### src/rtl/timer_counter_param.sv
// WIDTH-bit up/down timer with a power-of-two prescaler, optional auto-reload,
// compare match and sticky overflow/underflow/match flags.
module timer_counter_param #(
   parameter int WIDTH = 8,
   parameter int PSC_W = 7,
   parameter int SEL_W = 3
) (
   input  logic             i_clk,
   input  logic             i_rst,
   input  logic             i_enable,
   input  logic [SEL_W-1:0] i_psc_sel,
   input  logic             i_up_down,
   input  logic             i_load,
   input  logic [WIDTH-1:0] i_start_counter,
   input  logic             i_auto_reload,
   input  logic [WIDTH-1:0] i_compare,
   input  logic             i_clr_overflow,
   input  logic             i_clr_underflow,
   input  logic             i_clr_match,
   output logic [WIDTH-1:0] o_count,
   output logic             o_tick,
   output logic             o_overflow,
   output logic             o_underflow,
   output logic             o_match
);

   localparam logic [WIDTH-1:0] CNT_MAX = '1;
   localparam logic [SEL_W-1:0] SEL_MAX = SEL_W'(PSC_W);

   logic [WIDTH-1:0] r_count;
   logic [WIDTH-1:0] r_reload;
   logic [PSC_W-1:0] r_psc;
   logic             r_tick;
   logic             r_overflow;
   logic             r_underflow;
   logic             r_match;

   logic [SEL_W-1:0] w_sel;
   logic [PSC_W-1:0] w_mask;
   logic             w_tick_next;
   logic             w_step;
   logic [WIDTH-1:0] w_cnt_step;
   logic             w_ovf_wrap;
   logic             w_unf_wrap;
   logic             w_ovf_set;
   logic             w_unf_set;
   logic             w_match_set;

   assign w_sel = (i_psc_sel > SEL_MAX) ? SEL_MAX : i_psc_sel;

   // mask = 2^n - 1 built bitwise so n = PSC_W needs no wider intermediate
   always_comb begin
      w_mask = '0;
      for (int i = 0; i < PSC_W; i++) begin
         w_mask[i] = (SEL_W'(i) < w_sel);
      end
   end

   assign w_tick_next = i_enable & ~i_load & ((r_psc & w_mask) == w_mask);
   assign w_step      = r_tick & i_enable & ~i_load;

   always_comb begin
      w_cnt_step = r_count;
      w_ovf_wrap = 1'b0;
      w_unf_wrap = 1'b0;
      if (i_up_down) begin
         if (r_count == CNT_MAX) begin
            w_cnt_step = i_auto_reload ? r_reload : '0;
            w_ovf_wrap = 1'b1;
         end else begin
            w_cnt_step = r_count + WIDTH'(1);
         end
      end else begin
         if (r_count == '0) begin
            w_cnt_step = i_auto_reload ? r_reload : CNT_MAX;
            w_unf_wrap = 1'b1;
         end else begin
            w_cnt_step = r_count - WIDTH'(1);
         end
      end
   end

   assign w_ovf_set   = w_step & w_ovf_wrap;
   assign w_unf_set   = w_step & w_unf_wrap;
   assign w_match_set = w_step & (w_cnt_step == i_compare);

   always_ff @(posedge i_clk) begin
      if (i_rst) begin
         r_count     <= '0;
         r_reload    <= '0;
         r_psc       <= '0;
         r_tick      <= 1'b0;
         r_overflow  <= 1'b0;
         r_underflow <= 1'b0;
         r_match     <= 1'b0;
      end else begin
         r_tick <= w_tick_next;
         if (i_load) begin
            r_count  <= i_start_counter;
            r_reload <= i_start_counter;
            r_psc    <= '0;
         end else begin
            if (i_enable) begin
               r_psc <= r_psc + PSC_W'(1);
            end
            if (w_step) begin
               r_count <= w_cnt_step;
            end
         end
         // set beats a same-edge clear
         r_overflow  <= w_ovf_set   | (r_overflow  & ~i_clr_overflow);
         r_underflow <= w_unf_set   | (r_underflow & ~i_clr_underflow);
         r_match     <= w_match_set | (r_match     & ~i_clr_match);
      end
   end

   assign o_count     = r_count;
   assign o_tick      = r_tick;
   assign o_overflow  = r_overflow;
   assign o_underflow = r_underflow;
   assign o_match     = r_match;

endmodule

### config.mk
export PLATFORM = ihp-sg13g2
export DESIGN_NAME = timer_counter_param
export DESIGN_NICKNAME = d
export VERILOG_FILES = /design/src/rtl/timer_counter_param.sv
export SDC_FILE = /design/constraint.sdc
export NUM_CORES = 1
export LEC_CHECK = 0
export ABC_AREA = 1
export BUFFER_PORTS_ARGS = -buffer_cell sg13g2_buf_2
export CAP_MARGIN = 10
export CORE_ASPECT_RATIO = 1.25
export CORE_MARGIN = 22
export CORE_UTILIZATION = 55
export CTS_CLUSTER_SIZE = 7
export DETAILED_ROUTE_END_ITERATION = 10
export GPL_TIMING_DRIVEN = 1
export PLACE_DENSITY = 0.87
export SYNTH_ARGS = -nofsm -noshare
export SYNTH_HDL_FRONTEND = slang
export SYNTH_SLANG_ARGS = --single-unit
### constraint.sdc
create_clock -name i_clk -period 1.85 [get_ports i_clk]
set_input_delay 0.185 -clock i_clk [delete_from_list [all_inputs] [get_ports i_clk]]
set_output_delay 0.185 -clock i_clk [all_outputs]
set_load 0.01 [all_outputs]
Word level (Yosys, flattened, before mapping)
Cells that the tools add are included.
{ "classes": {"magnitude_cmp": 7, "bitwise": 18, "eq_ne": 3, "n_mux": 11, "n_reduce_logical": 3, "n_addsub": 3} }
{ "op_table": {"columns": ["operator", "n"], "rows": [
  ["$mux W8", 7],
  ["$and A1 B1 Y1", 10],
  ["$lt A3 B3 Y1 const A", 3],
  ["$add A8 B1 Y8 const B", 1],
  ["$eq A8 B8 Y1", 1],
  ["$eq A8 B8 Y1 const B", 1],
  ["$logic_not A8 Y1", 1],
  ["$sub A8 B1 Y8 const B", 1],
  ["$add A7 B1 Y7 const B", 1],
  ["$and A7 B7 Y7", 1],
  ["$eq A7 B7 Y1", 1],
  ["$lt A1 B3 Y1 const A", 2],
  ["$lt A2 B3 Y1 const A", 2],
  ["$mux W1", 4],
  ["$not A1 Y1", 4],
  ["$or A1 B1 Y1", 3],
  ["$reduce_bool A2 Y1", 1],
  ["$reduce_or A2 Y1", 1]
]} }
{ "totals": {"register_bits": 27, "in_bits": 28} }

Longest topological paths before layout
Gate-level depths: netlist of run 1.
{ "logic_depth": {"word_depth": 6, "depth_mapped": 13} }

Worst setup path before layout of run 1
Ideal clock, no wire load.
{ "synth_path": {"path_type": "register to register", "startpoint": "reg r_count[0], in the netlist o_count[0]", "endpoint": "reg r_match, in the netlist o_match", "t_arrival_ns": 1.275, "setup_time_ns": 0.124, "synth_period_minus_slack_ns": 1.400, "path_buffers": 0, "stages_incl_launch_ff": 13, "setup_slack_ns": 0.450, "path_cell_list": "dfrbpq_1 nand2_2 nor3_2 nand3_1 nor2b_2 nand2_2 o21ai_1 nand2_1 nand2_1 nand2_2 nor3_2 nand2_1 a21oi_2"} }
{ "synth_via": {"elab_chain_len": 6, "word_cells_on_any_way": 10, "classes_between": "2 x add/sub; 2 x eq/ne; 3 x mux; 2 x bitwise; 1 x reduce/logical"} }
{ "synth_rtl": {"columns": ["element", "line_no", "rtl"], "rows": [
  ["from (decl)", "30", "logic [WIDTH-1:0] r_count;"],
  ["from (signal assigned)", "99", "r_count <= i_start_counter;"],
  ["from (signal assigned)", "107", "r_count <= w_cnt_step;"],
  ["$sub A8 B1 Y8 (tied with other cells)", "78", "w_cnt_step = r_count - WIDTH'(1);"],
  ["$mux W8 (on tied branches)", "74, 67", null],
  ["$mux W8 *", "66", "if (i_up_down) begin"],
  ["$eq A8 B8 Y1 *", "85", "assign w_match_set = w_step & (w_cnt_step == i_compare);"],
  ["$and A1 B1 Y1 *", "85", null],
  ["$or A1 B1 Y1 *", "113", "r_match <= w_match_set | (r_match & ~i_clr_match);"],
  ["to (signal assigned)", "113", null],
  ["to (decl)", "36", "logic r_match;"]
]} }
Every way passes the cells marked *; elsewhere a longest branch is shown, timed or not.
A chain may end at the register's enable or synchronous reset.

Final worst setup path of run 1
Ends and elaborated chain as after synthesis.

==> out/qor_table.md, run 1 <==
| Step | Item | Reported |
| --- | --- | --- |
| outcome | Result of the run | finished clean |
| cells and area | Most frequent cells in the layout | nand2_1 (54), inv_1 (40), buf_2 (39) |
| floorplan | Number of top-level pins | 40 |
| detailed routing | Count of TritonRoute iterations in the first routing pass | 4 |
| placed design | HPWL after detailed placement | 6093 um |
| clock network | Library cell used as clock root buffer | buf_4 |
| grt | Grt total ovfl | 0 |
| clock network | Clock slew at the register clock pins of the worst setup and hold paths | 0.05 ns |
| critical path | Delay of the slowest critical-path stage | 0.26 ns |
| detailed routing | Total wirelength of the detailed-routed design | 7359 um |
| power and ir drop | Clk pwr share | 18.3% |
| floorplan | Count of inserted tapcells | 0 |
| critical path | Arrival time worst endpoint | 1.79 ns |
| placed design | Post-place setup slack | 0.1998 ns |
| critical path | Critical-path cell with the highest stage delay | dfrbpq_1 |
| floorplan | Standard-cell rows | 23 |
| critical path | Nature of the critical path endpoint | register |
| timing | Worst hold slack across all endpoints | 0.1720 ns |
| power and ir drop | Internal power component | 978.0 uW |
| power and ir drop | Power spent charging and discharging nets | 241.3 uW |
| yosys | Sequential-to-total area share from yosys stat | 39.11% |
| grt | Number of antenna violations at the first check in global routing | 0 |
| power and ir drop | Switching share of power | 19.79% |
| yosys | Distinct cell type count of the synthesized netlist | 24 |
| detailed routing | Total via count after detailed routing | 2,010 |
| critical path | Type of element launching the critical path | register |
| critical path | Critical path fanouts, max | 6 |
| critical path | Category of the critical setup timing path | reg -> reg |
| timing | Final period utilization | 92.93% |
| yosys | Ys flop type | dfrbpq_1 |
| detailed routing | Via density per instance | 5.726 |
| grt | Vias in the first global route | 1,907 |
| grt | Global-route wire length before repair | 11,280 um |
| timing | Count of final max-slew check failures | 0 |
| floorplan | Core Region | 6051 um2 |
| detailed routing | Wire length per cell after detailed routing | 20.97 um |
| yosys | Gate Count Post-Synth | 275 |
| timing | Count of final hold-check violations | 0 |
| detailed routing | Remaining antenna violation count after routing | 0 |
| clock network | Number of H-tree branching levels | 2 |
| floorplan | Starting Density | 55.89% |
| placed design | RD Place Congestion | 0.5134 |
| cells and area | Leading cell type in the layout, fill and taps excluded | nand2_1 |
| cells and area | Fillers | 327 |
| placed design | # port buffers | 39 |
| cells and area | Final Net Count | 380 |
| critical path | Logic depth of the worst register-to-register path | 13 |
| timing | Setup clock skew after layout | 0.002711 ns |
| timing | Setup-failing EPs final | 0 |
| yosys | #FFs+latches synth | 27 |
| floorplan | Total die area | 15,030 um2 |
| job | Max-cap violations | 0 |
| hold path | Class of the tightest hold or removal check | in -> reg |
| detailed routing | Total DRC errors in the routed layout | 0 |
| critical path | Most common cell on crit path | nand3_1 |
| critical path | Worst path required time | 1.92 ns |
| timing | Setup repair after global routing missed its margin | no |
| power and ir drop | Static Leak | 0.1405 uW |
| hold path | Min-Delay Path Depth | 2 |
| grt | Largest net degree at the start of global routing | 9 |
| power and ir drop | Part of the total power dissipated in sequential elements | 67.5% |
| timing | Relative slew margins | 84.79% |
| clock network | Clock tree from TritonCTS | done |
| timing | Number of max-fanout violations in the final report | 0 |
| critical path | Path length in cells of the critical path | 13 |
| detailed routing | DRC violation total after the first TritonRoute iteration | 111 |
| critical path | Worst setup slack for register-to-register paths | 0.13 ns |
| yosys | Ys Warns | 1 |
| power and ir drop | PD cells | 300.9 nW/um2 |
| placed design | Total placed cells including tap cells | 344 |
| yosys | Synthesized area | 3382 um2 |
| clock network | Worst-Skew Late Latency | 0.19 ns |
| grt | Overall global routing resource usage | 6.695% |
| timing | Final min period | 1.719 ns |
| cells and area | Ratio of cells with drive above 1 in the final layout | 15.67% |
| yosys | Avg Synthesized Cell Area | 12.30 um2 |
| cells and area | Number of antenna diodes | 0 |
| timing | Slew of the pin with the lowest slew margin | 0.3813 ns |
| clock network | Total CTS buffers | 5 |
| power and ir drop | IR drop worst, VDD | 0.002643 V |
| floorplan | Chip width | 114.1 um |
| critical path | Series of cell instances along the critical path | nand2_2 -> nor3_2 -> nand3_1 -> nor2b_2 -> buf_8 -> nand3_1 -> nand2_1 -> nand3_1 -> nand2_1 -> nand3_1 -> nor2_1 -> nand2_1 -> a21oi_2 |
| timing | Maximum clock rate | 0.5817 GHz |
| cells and area | Layout-stage area growth over the synthesis result | 19.85% |
| power and ir drop | Fraction of power consumed by combinational cells | 14.2% |
| critical path | Crit-path leading delay family | simple AND/OR/NAND/NOR gates |
| timing | Final worst slack | 0.1309 ns |
| floorplan | Vertical die dimension | 131.7 um |
| clock network | Number of clock sinks | 27 |
| clock network | Post-CTS Hold Buffers | 0 |
| cells and area | Final instance count without filler cells | 351 |
| critical path | Bufs and invs on worst path | 1 |
| clock network | Number of buffers on the longest clock path | 2 |
| timing | Setup TNS | 0 ns |
## power groups by stage
stage               clock network, uW  logic (uW)  registers [uW]
floorplan                           0         110             832
global placement                    0         167             832
detailed placement                  0         169             833
CTS                               227         170             823
global route                      242         193             824
finish                            223         174             823
## kinds of logic (layout without fill, tap and decap cells)
logic type	Yosys count	after routing	synth area share, %
and+or+nand+nor	147	147	36.97
other	1	27	0.2146
AOI/OAI and AO/OA	45	45	12.87
DFF	27	27	39.11
xor gates and xnor gates	5	5	2.146
buffers and inverters	50	100	8.692
## metrics by stage
step	power (uW)	cell area, um2	utilization [%]
detailed placement	1003	3952	65.31
finish	1219	4053	66.99
global placement	999.1	3952	65.31
global route	1259	4053	66.99
floorplan	941.8	3571	-
CTS	1220	4030	66.60
## cell usage after synthesis (4+ instances only)
cell type,instances,area [um2]
nand4_1,4,43.55
nand3_1,38,344.7
a22oi_1,9,97.64
xnor2_1,5,72.58
dfrbpq_1,27,1323
o21ai_1,16,145.2
nor2_1,22,159.7
nor3_1,11,99.79
buf_1,8,58.06
inv_1,39,212.3
nand2_1,54,391.9
a21oi_1,18,163.3
nand2b_1,6,54.43
## timing repair
| item | in CTS | in global routing |
|---|---|---|
| endpoints found under the setup margin | 0 | 1 |
| gates resized for setup | 0 | 0 |
| endpoints found under the hold margin | 0 | 0 |
| setup buffers | 0 | 1 |
## metal layers
layer	GRT usage, %	vias up	routed length [um]
Metal2	18.35	901	4112
Metal3	9.443	57	2958
Metal4	0	0	289
Metal1	-	1052	-
Metal5	0	-	0
## flip-flops by register name, indices dropped and copies added, names as in the netlist
register,cells
o_count,8
o_overflow,1
r_psc,7
r_reload,8
o_underflow,1
o_tick,1
o_match,1
## final timing paths
path,start,to
setup reg to reg,o_count[0],o_match
setup / recovery,o_count[0],o_match
hold / removal,i_rst,o_count[5]
hold reg to reg,o_underflow,o_underflow
## worst reg2reg max path, stage delays in order (launching register included)
cell and delay [ns]:
dfrbpq_1 0.26, nand2_2 0.10, nor3_2 0.15, nand3_1 0.22, nor2b_2 0.15, buf_8 0.12, nand3_1 0.09, nand2_1 0.08
nand3_1 0.08, nand2_1 0.05, nand3_1 0.09, nor2_1 0.07, nand2_1 0.07, a21oi_2 0.07
## final cells by class
type / instances / area, um2 / share of cell area (%)
clock inverters: 1 / 5.443 / 0.1343
repair buffers: 53 / 471.7 / 11.64
multi-input cells: 197 / 1758 / 43.38
tie cells: 27 / 196.0 / 4.834
inverters: 41 / 226.8 / 5.595
clock buffers: 5 / 72.58 / 1.791
flip-flops and latches: 27 / 1323 / 32.63
Note: power is estimated with default switching activity, not from simulation.
==> inputs of run 2 (changes only) <==
--- a/config.mk
+++ b/config.mk
@@ -14,7 +14,8 @@
 export CTS_CLUSTER_SIZE = 7
 export DETAILED_ROUTE_END_ITERATION = 10
 export GPL_TIMING_DRIVEN = 1
-export PLACE_DENSITY = 0.87
+export HOLD_SLACK_MARGIN = 0.15
+export PLACE_DENSITY = 0.8
 export SYNTH_ARGS = -nofsm -noshare
 export SYNTH_HDL_FRONTEND = slang
 export SYNTH_SLANG_ARGS = --single-unit
==> run 2 against run 1 <==
  * Non-clock buffer count did not move
  * Critical endpoint unchanged
  * Flip-flop and latch count did not move
  * Largest power group unchanged
  * Sequential power barely moved
  * Fmax rose by 1.3%
  * Via count shrank 2.3%
  * Setup slack gained 0.022 ns
  * Combinational power about the same
==> out/qor_table.md, run 2 (same netlist as run 1, synthesis figures left out) <==
| Step | Item | Reported | Delta |
| --- | --- | --- | --- |
| outcome | Result of the run | finished clean |  |
| power and ir drop | Fraction of power consumed by combinational cells | 14.4% | +0.2 points |
| floorplan | Vertical die dimension | 131.7 um | unchanged |
| placed design | HPWL after detailed placement | 6111 um | +0.31% |
| clock network | Total CTS buffers | 5 | unchanged |
| floorplan | Count of inserted tapcells | 0 | unchanged |
| timing | Count of final hold-check violations | 0 | unchanged |
| cells and area | Final Net Count | 380 | unchanged |
| critical path | Arrival time worst endpoint | 1.78 ns | about the same |
| detailed routing | Count of TritonRoute iterations in the first routing pass | 4 | unchanged |
| grt | Number of antenna violations at the first check in global routing | 0 | unchanged |
| cells and area | Number of antenna diodes | 0 | unchanged |
| timing | Relative slew margins | 85.66% | +0.87 points |
| timing | Maximum clock rate | 0.5894 GHz | +1.3% |
| clock network | Number of clock sinks | 27 | unchanged |
| floorplan | Starting Density | 55.89% | unchanged |
| timing | Final min period | 1.697 ns | -0.02245 ns |
| power and ir drop | PD cells | 303.4 nW/um2 | +0.86% |
| placed design | # port buffers | 39 | unchanged |
| cells and area | Most frequent cells in the layout | nand2_1 (54), inv_1 (40), buf_2 (39) |  |
| detailed routing | Remaining antenna violation count after routing | 0 | unchanged |
| clock network | Number of buffers on the longest clock path | 2 | unchanged |
| detailed routing | Wire length per cell after detailed routing | 20.92 um | -0.22% |
| grt | Vias in the first global route | 1,931 | +1.3% |
| placed design | Total placed cells including tap cells | 344 | unchanged |
| hold path | Class of the tightest hold or removal check | in -> reg |  |
| critical path | Most common cell on crit path | nand2_1 |  |
| power and ir drop | Clk pwr share | 18.7% | +0.4 points |
| clock network | Clock slew at the register clock pins of the worst setup and hold paths | 0.05 ns | about the same |
| detailed routing | Total wirelength of the detailed-routed design | 7343 um | -0.22% |
| detailed routing | DRC violation total after the first TritonRoute iteration | 131 | +18% |
| power and ir drop | Part of the total power dissipated in sequential elements | 67.0% | -0.5 points |
| clock network | Library cell used as clock root buffer | buf_4 |  |
| placed design | Post-place setup slack | 0.1912 ns | -0.008526 ns |
| clock network | Count of cells resized by post-cts repair | 0 | unchanged |
| critical path | Critical-path cell with the highest stage delay | dfrbpq_1 |  |
| timing | Setup repair after global routing missed its margin | no |  |
| timing | Setup TNS | 0 ns | unchanged |
| detailed routing | Total DRC errors in the routed layout | 0 | unchanged |
| timing | Slew of the pin with the lowest slew margin | 0.3595 ns | -0.02188 ns |
| floorplan | Standard-cell rows | 23 | unchanged |
| floorplan | Chip width | 114.1 um | unchanged |
| floorplan | Total die area | 15,030 um2 | unchanged |
| timing | Setup clock skew after layout | 0.007345 ns | +0.004634 ns |
| power and ir drop | Power spent charging and discharging nets | 248.7 uW | +3.1% |
| floorplan | Core Region | 6051 um2 | unchanged |
| cells and area | Final instance count without filler cells | 351 | unchanged |
| critical path | Worst path required time | 1.93 ns | about the same |
| grt | Global-route wire length before repair | 11,580 um | +2.7% |
| timing | Final worst slack | 0.1533 ns | +0.02245 ns |
| timing | Count of final max-slew check failures | 0 | unchanged |
| critical path | Series of cell instances along the critical path | nor2_1 -> nand3_1 -> nor3_2 -> nand2_1 -> o21ai_1 -> nand2_1 -> xnor2_1 -> nand2_2 -> nor3_2 -> nand2_1 -> a21oi_2 |  |
| power and ir drop | Internal power component | 978.9 uW | about the same |
| critical path | Bufs and invs on worst path | 0 | -1 |
| critical path | Type of element launching the critical path | register |  |
| job | Max-cap violations | 0 | unchanged |
| critical path | Nature of the critical path endpoint | register |  |
| cells and area | Ratio of cells with drive above 1 in the final layout | 15.38% | -0.28 points |
| detailed routing | Total via count after detailed routing | 1,964 | -2.3% |
| placed design | RD Place Congestion | 0.4921 | -4.1% |
| cells and area | Leading cell type in the layout, fill and taps excluded | nand2_1 |  |
| floorplan | Number of top-level pins | 40 | unchanged |
| clock network | Number of H-tree branching levels | 2 | unchanged |
| cells and area | Layout-stage area growth over the synthesis result | 19.64% |  |
| power and ir drop | IR drop worst, VDD | 0.005416 V | +100% |
| detailed routing | Via density per instance | 5.595 | -2.3% |
| power and ir drop | Switching share of power | 20.26% | +0.47 points |
| grt | Largest net degree at the start of global routing | 9 | unchanged |
| critical path | Delay of the slowest critical-path stage | 0.23 ns | -0.03 ns |
| critical path | Critical path fanouts, max | 6 | unchanged |
| power and ir drop | Power, Total | 1228 uW | +0.68% |
| critical path | Category of the critical setup timing path | reg -> reg |  |
| power and ir drop | Static Leak | 0.1325 uW | -5.6% |
| grt | Overall global routing resource usage | 6.953% | +0.26 points |
| clock network | Worst-Skew Late Latency | 0.20 ns | about the same |
| clock network | Clock tree from TritonCTS | done |  |
| timing | Final period utilization | 91.71% | -1.2 points |
| grt | Grt total ovfl | 0 | unchanged |
| timing | Number of max-fanout violations in the final report | 0 | unchanged |
| cells and area | Post-route core utilization | 66.87% | -0.12 points |
| critical path | Crit-path leading delay family | simple AND/OR/NAND/NOR gates |  |
| timing | Setup-failing EPs final | 0 | unchanged |
[run 2: cell types whose count changed in the layout (fill, tap and decap cells not counted)]
cell,delta
buf_8,-1
dlygate4sd3_1,+1
[run 2: timing repair]
action	CTS	global route
setup buffers	0	0
endpoints found under the hold margin	1	0
hold buffers	1	0
[run 2: final timing paths]
| path | from | endpoint | slack (ns) | cells past startpoint |
|---|---|---|---|---|
| max reg2reg | o_count[0] | o_match | 0.15 | 11 |
| max | o_count[0] | o_match | 0.15 | 11 |
| min | i_start_counter[7] | r_reload[7] | 0.16 | 3 |
| min reg2reg | o_overflow | o_overflow | 0.31 | 2 |
[run 2: layout make-up]
cell class                      count  area [um2]
Clock buffer                        5       72.58
Fill cell                         364        2005
Sequential cell                    27        1323
Tie cell                           27       196.0
Timing Repair Buffer               53       464.5
Clock inverter                      1       5.443
Inverter                           41       226.8
Multi-Input combinational cell    197        1758
[run 2: routing by layer]
metal / GRT usage, % / wire, um / vias up
Metal5: 0 / 0 / -
Metal4: 0.1272 / 377 / 0
Metal3: 9.172 / 2823 / 54
Metal2: 19.75 / 4142 / 855
Metal1: - / - / 1055
[run 2: worst register-to-register path: cells and delay by family (launching register included)]
| kind | cells | stage delay (ns) |
|---|---|---|
| xor gates and xnor gates | 1 | 0.11 |
| DFF | 1 | 0.23 |
| AOI/OAI and AO/OA | 2 | 0.18 |
| and+or+nand+nor | 8 | 1.06 |
[run 2: power by group through the flow]
stage,Clock (uW),Combinational (uW),Sequential [uW]
after global routing,257,197,822
final,229,176,822
after global placement,0,168,832
after floorplan,0,110,832
after CTS,239,174,821
after detailed placement,0,172,833
[run 2: through the flow]
| stage | hold WS, ns | cell area (um2) |
|---|---|---|
| floorplan | 0.2377 | 3571 |
| global placement | 0.2949 | 3952 |
| detailed placement | 0.2963 | 3952 |
| CTS | 0.1549 | 4046 |
| global route | 0.1607 | 4046 |
| finish | 0.1648 | 4046 |
==> inputs of run 3 (changes only) <==
--- a/config.mk
+++ b/config.mk
@@ -8,14 +8,16 @@
 export ABC_AREA = 1
 export BUFFER_PORTS_ARGS = -buffer_cell sg13g2_buf_2
 export CAP_MARGIN = 10
+export CELL_PAD_IN_SITES_DETAIL_PLACEMENT = 0
+export CELL_PAD_IN_SITES_GLOBAL_PLACEMENT = 1
 export CORE_ASPECT_RATIO = 1.25
 export CORE_MARGIN = 22
-export CORE_UTILIZATION = 55
+export CORE_UTILIZATION = 42
 export CTS_CLUSTER_SIZE = 7
 export DETAILED_ROUTE_END_ITERATION = 10
 export GPL_TIMING_DRIVEN = 1
 export HOLD_SLACK_MARGIN = 0.15
-export PLACE_DENSITY = 0.8
+export PLACE_DENSITY_LB_ADDON = 0.1
 export SYNTH_ARGS = -nofsm -noshare
 export SYNTH_HDL_FRONTEND = slang
 export SYNTH_SLANG_ARGS = --single-unit
==> run 3 against run 2 <==
  * Setup slack improved by 0.037 ns
  * Sequential power about the same
  * Sequential share of layout area shrank 0.073 points
  * First-iteration DRC count is 24% lower
  * Flip-flop and latch count stayed put
  * Clock power rose by 3%
  * Via count down 2.4%
  * Cell count unchanged
  * Fmax rose by 2.2%
  * Register-to-register slack better by 0.04 ns
==> out/qor_table.md, run 3 (same netlist as run 1, synthesis figures left out) <==
| Step | Item | Reported | Delta |
| --- | --- | --- | --- |
| floorplan | Number of top-level pins | 40 | unchanged |
| timing | Slew of the pin with the lowest slew margin | 0.3517 ns | -0.007783 ns |
| timing | Setup TNS | 0 ns | unchanged |
| clock network | Library cell used as clock root buffer | buf_4 |  |
| power and ir drop | Static Leak | 0.2476 uW | +87% |
| grt | Grt total ovfl | 0 | unchanged |
| detailed routing | Total DRC errors in the routed layout | 0 | unchanged |
| outcome | Result of the run | finished clean |  |
| hold path | Class of the tightest hold or removal check | in -> reg |  |
| cells and area | Ratio of cells with drive above 1 in the final layout | 15.38% | unchanged |
| placed design | # port buffers | 39 | unchanged |
| floorplan | Starting Density | 42.93% | -13 points |
| timing | Worst hold slack across all endpoints | 0.1586 ns | -0.006175 ns |
| critical path | Critical path fanouts, max | 6 | unchanged |
| critical path | Logic depth of the worst register-to-register path | 11 | unchanged |
| clock network | Number of clock sinks | 27 | unchanged |
| placed design | Total placed cells including tap cells | 343 | -0.29% |
| clock network | Total CTS buffers | 5 | unchanged |
| timing | Maximum clock rate | 0.6026 GHz | +2.2% |
| placed design | RD Place Congestion | 0.4991 | +1.4% |
| critical path | Worst R2R End | o_match |  |
| hold path | Min-Delay Path Depth | 3 | unchanged |
| timing | Count of final hold-check violations | 0 | unchanged |
| cells and area | Final Net Count | 380 | unchanged |
| power and ir drop | Power, Total | 1230 uW | +0.15% |
| critical path | Worst setup slack for register-to-register paths | 0.19 ns | +0.04 ns |
| floorplan | Core Region | 7878 um2 | +30% |
| floorplan | Vertical die dimension | 144.3 um | +9.6% |
| clock network | Worst-Skew Late Latency | 0.20 ns | about the same |
| critical path | Crit Reg-Reg Startpoint | o_count[0] |  |
| hold path | Min-Delay Endpoint | r_reload[4] |  |
| timing | Relative slew margins | 85.97% | +0.31 points |
| clock network | Clock slew at the register clock pins of the worst setup and hold paths | 0.05 ns | about the same |
| grt | Overall global routing resource usage | 5.837% | -1.1 points |
| placed design | HPWL after detailed placement | 6135 um | +0.38% |
| cells and area | Final instance count without filler cells | 351 | unchanged |
| grt | Number of antenna violations at the first check in global routing | 0 | unchanged |
| timing | Setup repair after global routing missed its margin | no |  |
| timing | Setup-failing EPs final | 0 | unchanged |
| clock network | Clock tree from TritonCTS | done |  |
| grt | Largest net degree at the start of global routing | 9 | unchanged |
| timing | Final min period | 1.660 ns | -0.03712 ns |
| timing | Count of final max-slew check failures | 0 | unchanged |
| cells and area | Leading cell type in the layout, fill and taps excluded | nand2_1 |  |
| detailed routing | Total wirelength of the detailed-routed design | 7351 um | +0.11% |
| detailed routing | DRC violation total after the first TritonRoute iteration | 99 | -24% |
| critical path | Category of the critical setup timing path | reg -> reg |  |
| grt | Global-route wire length before repair | 11,800 um | +1.9% |
| floorplan | Chip width | 124.3 um | +8.9% |
| power and ir drop | IR drop worst, VDD | 0.01580 V | +190% |
| job | Max-cap violations | 0 | unchanged |
| floorplan | Count of inserted tapcells | 0 | unchanged |
| hold path | Worst Min Path Start | i_start_counter[4] |  |
| detailed routing | Count of TritonRoute iterations in the first routing pass | 4 | unchanged |
| cells and area | Most frequent cells in the layout | nand2_1 (54), inv_1 (40), buf_2 (39) |  |
| critical path | Worst path required time | 1.94 ns | about the same |
| detailed routing | Total via count after detailed routing | 1,916 | -2.4% |
| clock network | Number of buffers on the longest clock path | 2 | unchanged |
| critical path | Nature of the critical path endpoint | register |  |
| detailed routing | Via density per instance | 5.459 | -2.4% |
| clock network | Number of H-tree branching levels | 2 | unchanged |
| grt | Vias in the first global route | 1,948 | +0.88% |
| critical path | Type of element launching the critical path | register |  |
| cells and area | Layout-stage area growth over the synthesis result | 19.90% |  |
| cells and area | Number of antenna diodes | 0 | unchanged |
| floorplan | Standard-cell rows | 26 | +13% |
| critical path | Worst Setup SP | o_count[0] |  |
| timing | Setup clock skew after layout | 0.005224 ns | -0.002121 ns |
| detailed routing | Wire length per cell after detailed routing | 20.94 um | +0.11% |
| timing | Final period utilization | 89.71% | -2.0 points |
| clock network | Buffers inserted during post-CTS setup optimization | 0 | unchanged |
| timing | Number of max-fanout violations in the final report | 0 | unchanged |
| detailed routing | Remaining antenna violation count after routing | 0 | unchanged |
| power and ir drop | PD cells | 303.2 nW/um2 | about the same |
| floorplan | Total die area | 17,930 um2 | +19% |
| critical path | Arrival time worst endpoint | 1.75 ns | -0.03 ns |
## run 3: cell count changes in the layout (fill, tap and decap cells not counted), sizes merged
| cell | change |
|---|---|
| buf | -1 |
| dlygate4sd3 | +1 |
## run 3: where the power goes
part / total, uW / switching (uW) / internal, uW
sequential: 822 / 12.2 / 809
clock: 235 / 132 / 102
combinational: 174 / 105 / 68.3
## run 3: repair_timing
action | CTS | global route
setup endpoints to repair | 0 | 0
hold buffers | 0 | 2
gates resized for setup | 0 | 0
endpoints found under the hold margin | 0 | 2
## run 3: layout make-up
class,instances,area [um2]
Inverter,41,226.8
Fill cell,502,3823
Clock buffer,5,72.58
Multi-Input combinational cell,197,1758
Tie cell,27,196.0
Timing Repair Buffer,53,473.6
Clock inverter,1,5.443
Sequential cell,27,1323
## run 3: how the worst max path moves through the flow
stage	to	slack [ns]	depth (start not counted)
floorplan	o_match	0.45	12
global placement	o_match	0.20	11
detailed placement	o_match	0.21	11
CTS	o_match	0.19	11
global route	o_match	0.008	11
finish	o_match	0.19	11
## run 3: critical path, cell delays in order, from the launching register on
cell and delay [ns]:
dfrbpq_1 0.23, nor2_1 0.15, nand3_1 0.22, nor3_2 0.16, nand2_1 0.17, o21ai_1 0.12
nand2_1 0.11, xnor2_1 0.11, nand2_2 0.06, nor3_2 0.09, nand2_1 0.07, a21oi_2 0.06
## run 3: metal layers
layer / wire length, um / vias up / track usage (%)
Metal3: 3079 / 40 / 8.630
Metal2: 4020 / 821 / 15.56
Metal5: 0 / - / 0
Metal1: - / 1055 / -
Metal4: 251 / 0 / 0
## run 3: stage by stage
step	util (%)	instance area [um2]	setup slack (ns)
after floorplan	-	3571	0.4504
after global placement	50.07	3945	0.2045
after detailed placement	50.07	3945	0.2078
after CTS	51.06	4023	0.1946
after global routing	51.47	4055	0.007644
final	51.47	4055	0.1904
